==> src/rtl/morra_pkg.sv <==
// Shared types and the move-dominance helper for the morra referee.
package morra_pkg;

    typedef enum logic [1:0] {
        MV_NONE     = 2'b00,
        MV_ROCK     = 2'b01,
        MV_PAPER    = 2'b10,
        MV_SCISSORS = 2'b11
    } move_t;

    typedef enum logic [1:0] {
        OUT_VOID = 2'b00,
        OUT_P1   = 2'b01,
        OUT_P2   = 2'b10,
        OUT_DRAW = 2'b11
    } outcome_t;

    typedef enum logic [1:0] {
        IDLE = 2'b00,
        PLAY = 2'b01,
        DONE = 2'b10
    } state_t;

    // True when move a defeats move b (both must be real moves).
    function automatic logic beats(input move_t a, input move_t b);
        return ((a == MV_ROCK)     && (b == MV_SCISSORS)) ||
               ((a == MV_SCISSORS) && (b == MV_PAPER))    ||
               ((a == MV_PAPER)    && (b == MV_ROCK));
    endfunction

endpackage

==> src/rtl/morra_judge.sv <==
// Combinational round judge: two moves plus repeat memory -> round outcome.
module morra_judge
    import morra_pkg::*;
#(
    parameter int unsigned NO_REPEAT = 1
) (
    input  logic [1:0] primo,
    input  logic [1:0] secondo,
    input  outcome_t   mem_winner,
    input  move_t      mem_move,
    output outcome_t   outcome,
    output move_t      win_move
);

    move_t    p1;
    move_t    p2;
    outcome_t raw;

    assign p1 = move_t'(primo);
    assign p2 = move_t'(secondo);

    // Raw judgement (forfeits included), then the winner-may-not-repeat veto.
    always_comb begin
        raw      = OUT_VOID;
        win_move = MV_NONE;
        if ((p1 == MV_NONE) && (p2 == MV_NONE)) begin
            raw = OUT_VOID;
        end else if (p1 == MV_NONE) begin
            raw      = OUT_P2;
            win_move = p2;
        end else if (p2 == MV_NONE) begin
            raw      = OUT_P1;
            win_move = p1;
        end else if (p1 == p2) begin
            raw = OUT_DRAW;
        end else if (beats(p1, p2)) begin
            raw      = OUT_P1;
            win_move = p1;
        end else begin
            raw      = OUT_P2;
            win_move = p2;
        end

        outcome = raw;
        // mem_winner is OUT_VOID when the memory is empty, so only a P1/P2 match can veto.
        if ((NO_REPEAT != 0) && ((raw == OUT_P1) || (raw == OUT_P2)) &&
            (raw == mem_winner) && (win_move == mem_move)) begin
            outcome = OUT_VOID;
        end
    end

endmodule

==> src/rtl/morra_referee_param.sv <==
// Morra referee: match FSM, score counters, early-end check, registered outputs.
module morra_referee_param
    import morra_pkg::*;
#(
    parameter int unsigned CFG_W       = 4,
    parameter int unsigned BASE_ROUNDS = 4,
    parameter int unsigned CNT_W       = 5,
    parameter int unsigned MIN_ROUNDS  = 4,
    parameter int unsigned MARGIN      = 2,
    parameter int unsigned NO_REPEAT   = 1
) (
    input  logic             clk,
    input  logic             rst_n,
    input  logic             START,
    input  logic [CFG_W-1:0] CONFIG,
    input  logic             MOVE_VALID,
    input  logic [1:0]       PRIMO,
    input  logic [1:0]       SECONDO,
    output logic [1:0]       MANCHE,
    output logic             MANCHE_VALID,
    output logic [CNT_W-1:0] VINTE_PRIMO,
    output logic [CNT_W-1:0] VINTE_SECONDO,
    output logic [CNT_W-1:0] PAREGGI,
    output logic             BUSY,
    output logic             FINE_CONTO,
    output logic [1:0]       PARTITA
);

    state_t           state_q,   state_d;
    logic [CNT_W-1:0] target_q,  target_d;
    logic [CNT_W-1:0] vp_q,      vp_d;
    logic [CNT_W-1:0] vs_q,      vs_d;
    logic [CNT_W-1:0] pa_q,      pa_d;
    outcome_t         manche_q,  manche_d;
    logic             mv_q,      mv_d;
    logic [1:0]       partita_q, partita_d;
    logic             fine_q,    fine_d;
    outcome_t         mem_win_q, mem_win_d;
    move_t            mem_mv_q,  mem_mv_d;

    outcome_t         judged;
    move_t            judged_move;
    logic             counted;
    logic [CNT_W+1:0] played_n;
    logic [CNT_W-1:0] diff_n;

    morra_judge #(
        .NO_REPEAT(NO_REPEAT)
    ) u_judge (
        .primo     (PRIMO),
        .secondo   (SECONDO),
        .mem_winner(mem_win_q),
        .mem_move  (mem_mv_q),
        .outcome   (judged),
        .win_move  (judged_move)
    );

    // Next-state, counter and output logic; START overrides any same-cycle move.
    always_comb begin
        state_d   = state_q;
        target_d  = target_q;
        vp_d      = vp_q;
        vs_d      = vs_q;
        pa_d      = pa_q;
        manche_d  = manche_q;
        mv_d      = 1'b0;
        partita_d = partita_q;
        fine_d    = fine_q;
        mem_win_d = mem_win_q;
        mem_mv_d  = mem_mv_q;
        counted   = 1'b0;

        if (START) begin
            state_d   = PLAY;
            target_d  = CNT_W'(CONFIG) + CNT_W'(BASE_ROUNDS);
            vp_d      = '0;
            vs_d      = '0;
            pa_d      = '0;
            manche_d  = OUT_VOID;
            partita_d = '0;
            fine_d    = 1'b0;
            mem_win_d = OUT_VOID;
            mem_mv_d  = MV_NONE;
        end else if ((state_q == PLAY) && MOVE_VALID) begin
            manche_d = judged;
            mv_d     = 1'b1;
            case (judged)
                OUT_P1: begin
                    vp_d      = vp_q + 1'b1;
                    mem_win_d = OUT_P1;
                    mem_mv_d  = judged_move;
                    counted   = 1'b1;
                end
                OUT_P2: begin
                    vs_d      = vs_q + 1'b1;
                    mem_win_d = OUT_P2;
                    mem_mv_d  = judged_move;
                    counted   = 1'b1;
                end
                OUT_DRAW: begin
                    pa_d      = pa_q + 1'b1;
                    mem_win_d = OUT_VOID;
                    mem_mv_d  = MV_NONE;
                    counted   = 1'b1;
                end
                default: ;
            endcase
        end

        // End check on post-update counts; played is widened so the sum cannot wrap.
        played_n = {2'b00, vp_d} + {2'b00, vs_d} + {2'b00, pa_d};
        diff_n   = (vp_d >= vs_d) ? (vp_d - vs_d) : (vs_d - vp_d);
        if (counted &&
            ((played_n == {2'b00, target_q}) ||
             ((played_n >= (CNT_W+2)'(MIN_ROUNDS)) && (diff_n >= CNT_W'(MARGIN))))) begin
            fine_d    = 1'b1;
            state_d   = DONE;
            partita_d = (vp_d > vs_d) ? 2'b01 : ((vs_d > vp_d) ? 2'b10 : 2'b11);
        end
    end

    // State and output registers with synchronous active-low reset.
    always_ff @(posedge clk) begin
        if (!rst_n) begin
            state_q   <= IDLE;
            target_q  <= '0;
            vp_q      <= '0;
            vs_q      <= '0;
            pa_q      <= '0;
            manche_q  <= OUT_VOID;
            mv_q      <= 1'b0;
            partita_q <= '0;
            fine_q    <= 1'b0;
            mem_win_q <= OUT_VOID;
            mem_mv_q  <= MV_NONE;
        end else begin
            state_q   <= state_d;
            target_q  <= target_d;
            vp_q      <= vp_d;
            vs_q      <= vs_d;
            pa_q      <= pa_d;
            manche_q  <= manche_d;
            mv_q      <= mv_d;
            partita_q <= partita_d;
            fine_q    <= fine_d;
            mem_win_q <= mem_win_d;
            mem_mv_q  <= mem_mv_d;
        end
    end

    assign MANCHE        = manche_q;
    assign MANCHE_VALID  = mv_q;
    assign VINTE_PRIMO   = vp_q;
    assign VINTE_SECONDO = vs_q;
    assign PAREGGI       = pa_q;
    assign BUSY          = (state_q == PLAY);
    assign FINE_CONTO    = fine_q;
    assign PARTITA       = partita_q;

endmodule

==> config.mk <==
export PLATFORM = asap7
export DESIGN_NAME = morra_referee_param
export DESIGN_NICKNAME = d
export VERILOG_FILES = /design/src/rtl/morra_pkg.sv /design/src/rtl/morra_judge.sv /design/src/rtl/morra_referee_param.sv
export SDC_FILE = /design/constraint.sdc
export NUM_CORES = 1
export LEC_CHECK = 0
export BUFFER_PORTS_ARGS = -buffer_cell BUFx4_ASAP7_75t_R
export CAP_MARGIN = 30
export CORE_MARGIN = 2.5
export CORE_UTILIZATION = 30
export CORNER = BC
export CTS_BUF_LIST = BUFx4_ASAP7_75t_R
export CTS_CLUSTER_DIAMETER = 25
export CTS_CLUSTER_SIZE = 10
export DETAILED_ROUTE_END_ITERATION = 12
export PLACE_DENSITY = 0.53
export REMOVE_ABC_BUFFERS = 1
export SLEW_MARGIN = 20
export SYNTH_ARGS = -nofsm -noshare
export SYNTH_HDL_FRONTEND = slang
export SYNTH_SLANG_ARGS = --single-unit
==> constraint.sdc <==
# times in ps, capacitances in fF
create_clock -name clk -period 1500 [get_ports clk]
set_input_delay 75 -clock clk [delete_from_list [all_inputs] [get_ports clk]]
set_output_delay 75 -clock clk [all_outputs]
set_load 10 [all_outputs]
; After elaboration in Yosys (flattened, before gate mapping)
; Index checks and enable logic that the tools add are counted.
; Widths: inputs -> output; s select.
[totals]
ff_bits = 32
inputBits = 12
output_inout_bits = 22
elab_cells = 101
[classes]
addsub = 8
n_lt_le_gt_ge = 5
n_eq_ne = 16
n_mux = 35
bitwise_logic = 1
reduce_logical = 24
[op_table]
columns = cell, n
row1 = $mux 5, 10
row2 = $mux 2, 16
row3 = $add 5x1->5 const B, 3
row4 = $eq 2x2->1 const B, 7
row5 = $eq 2x1->1 const B, 5
row6 = $gt 5x5->1, 2
row7 = $sub 5x5->5, 2
row8 = $logic_and 1x1->1, 9
row9 = $add 6x5->7, 1
row10 = $eq 7x5->1, 1
row11 = $ge 7x3->1 const B, 1
row12 = $mux 1, 7
row13 = $add 5x5->6, 1
row14 = $eq 2x2->1, 3
row15 = $pmux 2 s3, 1
row16 = $reduce_or 2->1, 3
row17 = $add 4x3->5 const B, 1
row18 = $ge 5x2->1 const B, 1
row19 = $ge 5x5->1, 1
row20 = $logic_not 2->1, 2
row21 = $logic_or 1x1->1, 4
row22 = $pmux 2 s2, 1
row23 = $reduce_and 2->1, 2
row24 = $reduce_bool 2->1, 2
row25 = 3 further kinds, 3

; Depth between registers and ports, before layout
; Gate-level depths: netlist (run 1).
[logic_depth]
word_depth = 25
mapped_depth = 23
mapped_depth_nobuf = 22

; Cells and area by module
; From an unflattened synthesis (run 1), not the netlist that was laid out.
[hier_totals]
hier_cells = 347
area_unflattened_um2 = 41.043
[modules_own_cells]
columns = mod, instances, cells_each, area_each_um2, seq_area_each_um2
row1 = morra_referee_param, 1, 304, 36.552, 9.040
row2 = morra_judge, 1, 43, 4.491, 0.000

; Least setup slack after synthesis (run 1)
; Ideal clock, no wire load.
[synth_timing]
kind = in2reg
start = in SECONDO[1]
end = reg partita_q[1], in the netlist PARTITA[1]
setup_ps = 10.1
arrival_time_ps = 625.5
path_slack_ps = 864.4
stages = 21
path_buffers = 1
cell_sequence = BUFx6f -> INVx6 -> OR4x1 -> NAND3x1 -> AOI221x1 -> NAND2x1 -> AND3x1 -> INVx1 -> OR3x1 -> OR3x1 -> AND3x1 -> FAx1 -> FAx1 -> XNOR2x2 -> XNOR2x2 -> XOR2x2 -> OR5x1 -> AO21x1 -> AND4x1 -> OR4x1 -> AO33x2
[synth_between]
elab_cells_between_ends = 61
[synth_lines]
columns = item, line_no
row1 = from (decl), morra_referee_param.sv:18  ; input logic [1:0] SECONDO,
row2 = $eq 2x2->1 (on tied branches), "morra_pkg.sv:26, morra_pkg.sv:27"
row3 = $logic_and 1x1->1 (on tied branches), "morra_pkg.sv:26, morra_pkg.sv:27"
row4 = $logic_or 1x1->1, morra_pkg.sv:26  ; return ((a == MV_ROCK) && (b == MV_SCISSORS)) ||
row5 = $logic_or 1x1->1, morra_pkg.sv:27  ; ((a == MV_SCISSORS) && (b == MV_PAPER)) ||
row6 = $mux 2, morra_judge.sv:36  ; end else if (beats(p1, p2)) begin
row7 = $mux 2, morra_judge.sv:34  ; end else if (p1 == p2) begin
row8 = $mux 2, morra_judge.sv:31  ; end else if (p2 == MV_NONE) begin
row9 = $mux 2, morra_judge.sv:28  ; end else if (p1 == MV_NONE) begin
row10 = (+9 left out), -
row11 = $mux 5 *, morra_referee_param.sv:73  ; if (START) begin
row12 = named net pa_d[2], morra_referee_param.sv:33  ; logic [CNT_W-1:0] pa_q, pa_d;
row13 = $add 6x5->7 *, morra_referee_param.sv:111  ; played_n = {2'b00, vp_d} + {2'b00, vs_d} + {2'b00, pa_d};
row14 = $ge 7x3->1, morra_referee_param.sv:115  ; ((played_n >= (CNT_W+2)'(MIN_ROUNDS)) && (diff_n >= CNT_W'(MARGIN))))) begin
row15 = $logic_and 1x1->1, morra_referee_param.sv:115
row16 = $logic_or 1x1->1 *, morra_referee_param.sv:114  ; ((played_n == {2'b00, target_q}) ||
row17 = $logic_and 1x1->1 *, morra_referee_param.sv:113  ; if (counted &&
row18 = $mux 2 or $reduce_bool 2->1 (tied branches), -
row19 = to (signal assigned), morra_referee_param.sv:144  ; partita_q <= partita_d;
row20 = to (decl), morra_referee_param.sv:36  ; logic [1:0] partita_q, partita_d;
; Mark *: on every way through the listed nets, which the timed path passes. The rest lies on a longest branch.
; A chain may end at the register's enable or synchronous reset.

; Worst setup path after layout (run 1)
[layout_timing]
start = in PRIMO[1]
end = reg partita_q[1], in the netlist PARTITA[1]
[layout_between]
elab_cells_between_ends = 61
[layout_lines]
columns = item, line_no
row1 = from (decl), morra_referee_param.sv:17  ; input logic [1:0] PRIMO,
row2 = $eq 2x1->1 or $eq 2x2->1 (tied branches), "morra_pkg.sv:26, morra_pkg.sv:27"
row3 = $logic_and 1x1->1 (on tied branches), "morra_pkg.sv:26, morra_pkg.sv:27"
row4 = $logic_or 1x1->1, morra_pkg.sv:26
row5 = $logic_or 1x1->1, morra_pkg.sv:27
row6 = $mux 2, morra_judge.sv:36
row7 = $mux 2, morra_judge.sv:34
row8 = $mux 2, morra_judge.sv:31
row9 = $mux 2, morra_judge.sv:28
row10 = (+9 left out), -
row11 = $mux 5 *, morra_referee_param.sv:73
row12 = named net pa_d[2], morra_referee_param.sv:33
row13 = $add 6x5->7 *, morra_referee_param.sv:111
row14 = $ge 7x3->1, morra_referee_param.sv:115
row15 = $logic_and 1x1->1, morra_referee_param.sv:115
row16 = $logic_or 1x1->1 *, morra_referee_param.sv:114
row17 = $logic_and 1x1->1 *, morra_referee_param.sv:113
row18 = $mux 2 or $reduce_bool 2->1 (tied branches), -
; Marked as above.

==> key figures, run 1 <==
Cells and area
  – Area growth syn-to-layout: 13.1%
  – # nets final: 382
  – Core Util, Final: 35.0%
  – Post-route cell area: 46.1 um2
  – ANT cells: 0
  – Ratio of cells with drive above 1 in the final layout: 40.8%

Worst setup path
  – R2R depth: 20
  – Crit path arrival time: 683 ps
  – Critical Path Start Type: input pin
  – Crit. path cell count: 21
  – Flop-to-flop setup slack: 880 ps
  – Type of the worst setup path: input pin to flop
  – Worst Path Required: 1542 ps
  – Max FO, Critical Path: 12
  – Worst Setup EP: PARTITA[1]
  – Crit-path cells: BUFx4 -> INVx1 -> OR4x1 -> NAND3x1 -> AOI221x1 -> NAND2x1 -> AND3x1 -> INVx1 -> OR3x1 -> OR3x1 -> AND3x1 -> FAx1 -> FAx1 -> XNOR2x2 -> XNOR2x2 -> XOR2x2 -> OR5x1 -> AO21x1 -> AND4x1 -> OR4x1 -> AO33x2
  – Reg2Reg Capture Point: PARTITA[1]
  – Reg-to-Reg Start: mem_win_q[1]
  – Endpoint type of the worst setup path: flop
  – Worst path bufs/invs: 3
  – Slowest CP cell: FAx1
  – Max stage delay on crit path: 66 ps
  – Largest delay share family, worst path: simple AND/OR/NAND/NOR gates
  – Worst Setup SP: PRIMO[1]

Synth
  – Sequential element share of the synthesized area: 22.2%
  – Most used flip-flop cell after synthesis: DFFHQNx1
  – Dominant cells by area after synthesis: DFFHQNx1, XNOR2x2, AND2x2, AND3x1, NAND2x1
  – Mapped cell area: 40.8 um2
  – Synth cell types: 46
  – Post-synth top area share: 22.2%
  – Area leader, netlist: DFFHQNx1
  – Mapped Cells: 339
  – Register bit total from synthesis: 31
  – Avg Cell Area, Syn: 0.120 um2
  – Yosys warns: 1
  – Post-synth ARST share: 0%

STA
  – Worst Skew: 3.55 ps
  – TNS Setup: 0 ps
  – Worst-Margin Slew: 93.4 ps
  – RSZ-0062 raised after global routing: false
  – Hold Fails Final Rpt: 0
  – Slew headroom: 70.8%
  – Final Max Tran Viols: 0
  – Endpoints failing setup: 0
  – Tcrit/Tclk final: 42.7%
  – Max frequency: 1560 MHz
  – Minimum clock period: 641 ps

CTS
  – Total CTS buffers: 5
  – CTS Sinks: 31
  – Clock Tree Buf Depth: 2
  – CTS H-tree lvls: 2
  – TritonCTS clock tree: built
  – Postcts setup bufs: 0
  – # hold bufs at CTS: 0
  – Clock root buffer master: BUFx4
  – Clock Latency Late Sink: 43 ps
  – Clock slew seen by the registers of the worst setup and hold paths: 19 ps
  – Post-cts sizing count: 0

Global routing
  – All-Layer GR Usage: 3.83%
  – GRT overflow: 0
  – Largest net degree at the start of global routing: 35
  – Vias in the first global route: 2,688
  – First-pass GRT wire length: 1380 um

Placement
  – Dpl hpwl: 720 um
  – DP Area: 45.3 um2
  – GP Congestion: 0.540
  – Buffers on Ports: 33

Floorplan
  – Io pins: 34
  – Core area: 132 um2
  – Row Count: 42
  – Die width: 16.7 um
  – Initial core utilization: 31.0%
  – Die area: 277 um2
  – Die Y-Extent: 16.7 um

Power and ir drop
  – Leak: 32.6 nW
  – PwrDens: 1520 nW/um2
  – Max IR drop VDD: 0.420 mV
  – Design Power: 0.0700 mW

Routing
  – WL final: 894 um
  – Antenna violation net count after detailed routing: 0
  – M3 WL: 408 um
  – Via-per-instance ratio: 6.78
  – Drt wl/cell: 1.99 um
  – M4 WL post-DR: 86 um
  – DRT Pass-1 Iters: 4
  – Via Count: 3,044
  – # DRC: 0
  – Wl on M2: 384 um
  – Starting DRT DRC Count: 50

Min path
  – Min-Delay Path Class: flop to flop
  – Hold Crit Depth: 2
  – HP Start: state_q[1]

Run
  – MaxCap Viol Count: 0

Status
  – Status: finished clean
flip-flops by register name, indices dropped and copies added, names as in the netlist:
name and cells:
MANCHE 2, state_q 2, mem_win_q 2, PARTITA 2, PAREGGI 5, target_q 5, VINTE_SECONDO 5, MANCHE_VALID 1
VINTE_PRIMO 5, mem_mv_q 2
cells by family after synthesis:
kind of cell	Yosys count	synth area share, %
XOR/XNOR	24	9.51
AO/OA/AOI/OAI	74	23.5
buffers and inverters	61	8.40
AND/OR/NAND/NOR	138	31.8
flip-flops	31	22.2
adder cells (fa/ha/maj)	11	4.61
layout make-up:
| type | count | area [um2] |
|---|---|---|
| inverter | 45 | 2.07 |
| sequential | 31 | 9.04 |
| timing repair buffer | 34 | 3.46 |
| clock inverter | 3 | 0.292 |
| tap | 84 | 2.45 |
| multi-input combinational | 247 | 28.3 |
| clock buffer | 5 | 0.510 |
| fill | 669 | 85.5 |
layer usage:
layer / vias up / GRT usage (%) / share of wire (%)
M1: 1210 / - / -
M2: 1666 / 8.64 / 43
M3: 144 / 7.11 / 46
M4: 24 / 2.03 / 9.6
M5: 0 / 0.835 / 1.7
M6: 0 / 0 / 0
M7: - / 0 / 0
power breakdown:
part | internal (mW) | switching (mW)
registers | 0.0317 | 0.000507
clock network | 0.00949 | 0.0135
logic | 0.00648 | 0.00824
total | 0.0477 | 0.0222
cells in the final DEF, fill, tap and decap left out, types with 5 or more instances in the layout:
cell | Yosys | final
BUFx4 | 0 | 38
OR4x1 | 9 | 9
MAJx2 | 5 | 5
OAI21x1 | 5 | 5
XNOR2x2 | 18 | 18
OR3x1 | 16 | 16
OR2x2 | 10 | 10
DFFHQNx1 | 31 | 31
AND3x1 | 25 | 25
NOR2x1 | 11 | 11
OA21x2 | 11 | 11
FAx1 | 6 | 6
NAND2x1 | 22 | 22
INVx1 | 43 | 43
AO21x1 | 18 | 18
AND2x2 | 26 | 26
OA211x2 | 12 | 12
Yosys cell counts (all sizes together) (3+ instances only):
cell type,number
AND3,26
OR2,10
OR4,9
AOI21,4
NAND2,23
INV,45
BUF,16
AO31,4
AND2,26
DFFHQN,31
OA211,12
NOR3,3
MAJ,5
OAI21,5
OR3,16
OA31,3
XOR2,4
OA21,11
AND4,5
NOR2,11
OR5,5
XNOR2,20
FA,6
AO21,20
AO211,3
worst min-delay path by stage:
stage	to	slack, ps
6_report	state_q[1]	51
2_1_floorplan	PARTITA[0]	50
3_3_place_gp	state_q[1]	50
4_1_cts	state_q[1]	51
5_1_grt	target_q[0]	54
3_5_place_dp	state_q[1]	51
per-stage QoR:
stage / setup slack [ps] / cells / hold slack [ps]
floorplan: 873 / 323 / 49.8
global placement: 818 / 441 / 50.4
detailed placement: 810 / 441 / 50.8
CTS: 862 / 449 / 51.5
global route: 841 / 449 / 53.7
finish: 859 / 449 / 51.5
tightest hold or removal path, cell delays in order, from the launching register on:
cell,delay [ps]
DFFHQNx1,41
INVx1,8
AO32x1,15
(Power assumes the default switching activity.)
==> run 2, diff against run 1 <==
--- a/config.mk
+++ b/config.mk
@@ -5,6 +5,7 @@
 export SDC_FILE = /design/constraint.sdc
 export NUM_CORES = 1
 export LEC_CHECK = 0
+export ABC_AREA = 1
 export BUFFER_PORTS_ARGS = -buffer_cell BUFx4_ASAP7_75t_R
 export CAP_MARGIN = 30
 export CORE_MARGIN = 2.5
==> constraint.sdc (replaced) <==
# times in ps, capacitances in fF
create_clock -name clk -period 630 [get_ports clk]
set_input_delay 31.5 -clock clk [delete_from_list [all_inputs] [get_ports clk]]
set_output_delay 31.5 -clock clk [all_outputs]
set_load 10 [all_outputs]
==> run 2 against run 1 <==
Net effect: global-route usage about the same; sequential cell count unchanged; non-clock buffer count down 1; synthesized cell count up 20%; die area up 9.9%; clock skew down 0.18 ps; critical path type unchanged; critical endpoint unchanged; largest power group unchanged.
==> key figures, run 2 <==
Status
  – Status: finished clean

Placement
  – Pre-CTS WS: 69.3 ps
  – GP Congestion: 0.533
  – Dpl hpwl: 795 um
  – Buffers on Ports: 33

STA
  – Final Max Tran Viols: 0
  – Tcrit/Tclk final: 82.2%
  – Slew headroom: 53.9%
  – Minimum clock period: 518 ps
  – TNS Setup: 0 ps
  – Endpoints failing setup: 0
  – PnR worst setup slack: 112 ps
  – Max frequency: 1930 MHz
  – Worst-Margin Slew: 148 ps
  – Worst Skew: 3.37 ps
  – Hold Fails Final Rpt: 0
  – RSZ-0062 raised after global routing: false

Synth
  – Register bit total from synthesis: 31
  – Sequential element share of the synthesized area: 19.4%
  – Post-synth top area share: 19.4%
  – Synth cell types: 37
  – Yosys warns: 1
  – Area leader, netlist: DFFHQNx1
  – Top-count cell post-synth: INVx1
  – Dominant cells by area after synthesis: DFFHQNx1, NAND2x1, OAI21x1, NOR2x1, AOI21x1
  – Post-synth ARST share: 0%
  – Avg Cell Area, Syn: 0.114 um2
  – Commonest cells post-synth: INVx1, NAND2x1, NOR2x1
  – Mapped Cells: 407
  – Mapped cell area: 46.6 um2
  – Most used flip-flop cell after synthesis: DFFHQNx1

Global routing
  – First-pass GRT wire length: 1530 um
  – Grt peak-use layer: M2
  – Vias in the first global route: 3,035
  – All-Layer GR Usage: 3.87%
  – M3 GRT Util: 7.36%
  – Global Route M4 Usage: 1.70%
  – Grt M2 use: 9.05%
  – Largest net degree at the start of global routing: 19
  – GRT overflow: 0

Worst setup path
  – Max stage delay on crit path: 68 ps
  – Critical Path Start Type: input pin
  – Endpoint type of the worst setup path: flop
  – Type of the worst setup path: input pin to flop
  – Slowest CP cell: FAx1
  – Max FO, Critical Path: 7
  – Crit path arrival time: 550 ps
  – Worst Path Required: 662 ps

CTS
  – Total CTS buffers: 5
  – Postcts setup bufs: 0
  – Clock Latency Late Sink: 42 ps
  – # hold bufs at CTS: 0
  – CTS H-tree lvls: 2
  – Post-cts sizing count: 0
  – Clock Tree Buf Depth: 2
  – Clock slew seen by the registers of the worst setup and hold paths: 15 ps
  – TritonCTS clock tree: built
  – CTS Sinks: 31
  – Clock root buffer master: BUFx4

Power and ir drop
  – Reg power frac: 43.1%
  – Max IR drop VDD: 0.950 mV
  – Internal power: 0.115 mW
  – Leak: 33.9 nW
  – Net Sw Frac: 36.0%
  – Clk network pwr share: 27.6%
  – Comb pwr share: 29.3%
  – Sw Pwr: 0.0644 mW
  – PwrDens: 3430 nW/um2

Routing
  – WL final: 942 um
  – Antenna violation net count after detailed routing: 0
  – Starting DRT DRC Count: 34
  – Drt wl/cell: 1.78 um
  – DRT Pass-1 Iters: 3
  – # DRC: 0
  – Via-per-instance ratio: 6.00
  – Via Count: 3,175

Cells and area
  – Commonest non-fill, non-tap cell in the layout: INVx1
  – Fillers: 771
  – Core Util, Final: 34.6%
  – Area growth syn-to-layout: 12.0%
  – # nets final: 456
  – Most frequent cells in the layout: INVx1, NAND2x1, NOR2x1, BUFx4, OAI21x1
  – ANT cells: 0
  – Ratio of cells with drive above 1 in the final layout: 26.7%

Floorplan
  – Die width: 17.5 um
  – Initial core utilization: 30.9%
  – Core area: 151 um2
  – Die area: 305 um2
  – Io pins: 34
  – Row Count: 45
  – Die Y-Extent: 17.5 um

Run
  – MaxCap Viol Count: 0

Min path
  – Min-Delay Path Class: input pin to flop
## run 2: changes by cell type after synthesis, moves of 8 or more
cell / before / now
XNOR2x2: 18 / 3
OR4x1: 9 / 0
AOI21x1: 4 / 33
OA211x2: 12 / 4
AND3x1: 25 / 13
INVx1: 43 / 69
XOR2x2: 4 / 18
NOR2x1: 11 / 45
NAND3x1: 2 / 16
OR3x1: 16 / 0
OAI21x1: 5 / 35
OR2x2: 10 / 2
NAND2x1: 22 / 48
## run 2: layer usage
metal  wire (um)  vias up
M2           401     1709
M5            14        0
M6             0        0
M4            77       18
M3           448      118
M1             -     1330
M7             0        -
## run 2: layout make-up
class | instances | area (um2) | area share, %
clock buffer | 5 | 0.510 | 0.978
inverter | 78 | 3.65 | 6.99
tap | 90 | 2.62 | 5.03
multi-input combinational | 289 | 32.8 | 62.9
clock inverter | 3 | 0.190 | 0.363
sequential | 31 | 9.04 | 17.3
timing repair buffer | 33 | 3.37 | 6.46
## run 2: per-stage QoR
step	instances	area, um2	total power [mW]	hold WS (ps)
after detailed placement	521	51.5	0.133	36.6
after global placement	521	51.5	0.133	36.2
after global routing	529	52.2	0.186	6.18
after floorplan	398	45.5	0.122	32.1
after CTS	529	52.2	0.181	6.78
final	529	52.2	0.179	7.40
## run 2: critical path: cells and delay by family
kind / cells / cell delay (ps)
simple gates: 11 / 201
buf+inv: 4 / 50
fa+ha+maj: 1 / 68
xor+xnor: 3 / 76
compound gates: 6 / 116
## run 2: power groups by stage
stage | Clock [mW] | Combinational, mW | Sequential [mW]
floorplan | 0 | 0.0418 | 0.0798
global placement | 0 | 0.0527 | 0.0799
detailed placement | 0 | 0.0528 | 0.0799
CTS | 0.0503 | 0.0529 | 0.0773
global route | 0.0533 | 0.0552 | 0.0772
finish | 0.0494 | 0.0524 | 0.0772
## run 2: kinds of logic (layout without fill, tap and decap cells)
kind of cell,count (synthesis),in the layout,synth area share (%)
DFF,31,31,19.4
xor gates and xnor gates,22,22,7.60
AOI/OAI and AO/OA,97,97,23.8
adders and majority gates,7,7,2.91
buffers and inverters,87,119,10.2
and+or+nand+nor,163,163,36.0
## run 2: worst paths after layout
kind | start | slack [ps] | end | cells past startpoint
hold reg to reg | state_q[1] | 37 | state_q[1] | 1
setup reg to reg | mem_win_q[1] | 120 | PARTITA[1] | 22
hold / removal | MOVE_VALID | 7 | MANCHE_VALID | 2
setup / recovery | SECONDO[0] | 112 | PARTITA[1] | 25
==> run 3, diff against run 2 <==
--- a/config.mk
+++ b/config.mk
@@ -5,7 +5,7 @@
 export SDC_FILE = /design/constraint.sdc
 export NUM_CORES = 1
 export LEC_CHECK = 0
-export ABC_AREA = 1
+export ABC_AREA = 0
 export BUFFER_PORTS_ARGS = -buffer_cell BUFx4_ASAP7_75t_R
 export CAP_MARGIN = 30
 export CORE_MARGIN = 2.5
==> constraint.sdc (replaced) <==
# times in ps, capacitances in fF
create_clock -name clk -period 535 [get_ports clk]
set_input_delay 26.75 -clock clk [delete_from_list [all_inputs] [get_ports clk]]
set_output_delay 26.75 -clock clk [all_outputs]
set_load 10 [all_outputs]
==> run 3 against run 2 <==
Net effect: worst setup slack lost 98 ps; total power is 12% higher; utilization is 3.0 points higher; sequential power is 17% higher; via count shrank 0.16%; combinational power shrank 8.0%; cell area decreased by 5.2%; final cell count is 8.1% lower; hold slack better by 1.8 ps; die area down 9.0%; largest cell class unchanged.
==> key figures, run 3 (same netlist as run 1, synthesis figures left out) <==
Cells and area
  – Post-Layout Cell Count: 486
  – # nets final: 419
  – ANT cells: 0
  – Commonest non-fill, non-tap cell in the layout: INVx1
  – Core Util, Final: 37.6%
  – Fillers: 682
  – Most frequent cells in the layout: INVx1, BUFx4, BUFx3, DFFHQNx1, AND2x2
  – Area growth syn-to-layout: 21.3%
  – Post-route cell area: 49.4 um2
  – Ratio of cells with drive above 1 in the final layout: 46.5%

Placement
  – Buffers on Ports: 33
  – DP Area: 48.2 um2
  – Cell count after placement: 473
  – Dpl hpwl: 754 um
  – GP Congestion: 0.558

Routing
  – # DRC: 0
  – Via-per-instance ratio: 6.52
  – Starting DRT DRC Count: 102
  – Antenna violation net count after detailed routing: 0
  – DRT Pass-1 Iters: 4
  – Drt wl/cell: 1.92 um
  – WL final: 931 um
  – Via Count: 3,170

Power and ir drop
  – PwrDens: 4060 nW/um2
  – Max IR drop VDD: 1.08 mV
  – Leak: 36.7 nW

CTS
  – Clock Latency Late Sink: 42 ps
  – CTS Sinks: 31
  – Total CTS buffers: 5
  – Clock slew seen by the registers of the worst setup and hold paths: 17 ps
  – CTS H-tree lvls: 2
  – Clock root buffer master: BUFx4
  – Clock Tree Buf Depth: 2
  – TritonCTS clock tree: built

Floorplan
  – Die width: 16.7 um
  – Core area: 132 um2
  – Row Count: 42
  – Die Y-Extent: 16.7 um
  – Initial core utilization: 31.0%
  – Io pins: 34
  – Die area: 277 um2

STA
  – TNS Setup: 0 ps
  – Worst-Margin Slew: 69.7 ps
  – Max frequency: 1920 MHz
  – Hold WS: 9.18 ps
  – Hold Fails Final Rpt: 0
  – Endpoints failing setup: 0
  – Tcrit/Tclk final: 97.3%
  – Minimum clock period: 521 ps
  – Slew headroom: 78.2%
  – Final Max Tran Viols: 0
  – Worst Skew: 2.51 ps

Run
  – MaxCap Viol Count: 0

Min path
  – Min-Delay Path Class: input pin to flop

Worst setup path
  – Endpoint type of the worst setup path: flop
  – Most frequent CP cell: XNOR2x2
  – Crit path arrival time: 562 ps
  – Worst path bufs/invs: 3
  – Worst Path Required: 576 ps
  – Critical Path Start Type: flop
  – Largest delay share family, worst path: simple AND/OR/NAND/NOR gates
  – Slowest CP cell: DFFHQNx1
  – Crit-path cells: OR2x2 -> AO21x1 -> AO31x2 -> AOI221x1 -> NAND2x1 -> AND3x1 -> INVx1 -> OR3x2 -> OR3x1 -> BUFx3 -> XNOR2x2 -> NAND2x1 -> FAx1 -> BUFx3 -> XNOR2x2 -> XNOR2x2 -> XOR2x2 -> OR5x1 -> AO21x1 -> AND4x1 -> OR4x1 -> AO33x2
  – Max stage delay on crit path: 48 ps
  – Type of the worst setup path: flop to flop
  – Max FO, Critical Path: 4

Status
  – Status: finished clean

Global routing
  – Largest net degree at the start of global routing: 34
  – GRT overflow: 0
  – First-pass GRT wire length: 1490 um
  – All-Layer GR Usage: 4.06%
  – Vias in the first global route: 2,947
[run 3: changes by cell type in the layout (fill, tap and decap cells not counted), sizes merged, moves of 16 or more]
cell   before  now
OR3         0   16
OAI21      35    5
NOR2       51   11
XNOR2       3   20
BUF        38   77
INV        81   47
AOI21      33    4
NAND2      53   23
[run 3: where the power goes]
group | internal (mW) | switching [mW]
registers | 0.0892 | 0.00133
clock network | 0.0285 | 0.0333
logic | 0.0236 | 0.0246
total | 0.141 | 0.0592
[run 3: timing repair]
item                       in CTS  in global routing
setup buffers                   0                  5
gates resized for setup         0                  1
setup endpoints to repair       0                  3
hold buffers                    0                  0
[run 3: cell type report]
cell class	instances	area, um2	share of cell area (%)
Multi-Input combinational cell	247	28.3	57.3
Clock inverter	2	0.146	0.295
Inverter	45	2.07	4.19
Sequential cell	31	9.04	18.3
Clock buffer	6	0.612	1.24
Tap cell	84	2.45	4.95
Timing Repair Buffer	71	6.81	13.8
[run 3: path summary, 6_finish.rpt]
| path | startpoint | endpoint | slack [ps] | cells past startpoint |
|---|---|---|---|---|
| max | mem_win_q[1] | PARTITA[1] | 14 | 22 |
| min reg2reg | PARTITA[1] | PARTITA[1] | 50 | 2 |
| max reg2reg | mem_win_q[1] | PARTITA[1] | 14 | 22 |
| min | CONFIG[1] | target_q[1] | 9 | 2 |
[run 3: layer usage]
metal	GRT usage (%)	share of wire (%)	vias up	wire length [um]
M7	0	0	-	0
M6	0	0	0	0
M5	0.821	2.0	0	19
M4	2.04	8.8	20	82
M3	7.60	47	115	434
M2	9.27	42	1750	395
M1	-	-	1285	-
[run 3: stage by stage]
stage	power (mW)	setup slack, ps
finish	0.200	14.3
global route	0.207	-1.11
CTS	0.201	0.563
detailed placement	0.141	-17.2
global placement	0.141	-8.49
floorplan	0.124	-50.3
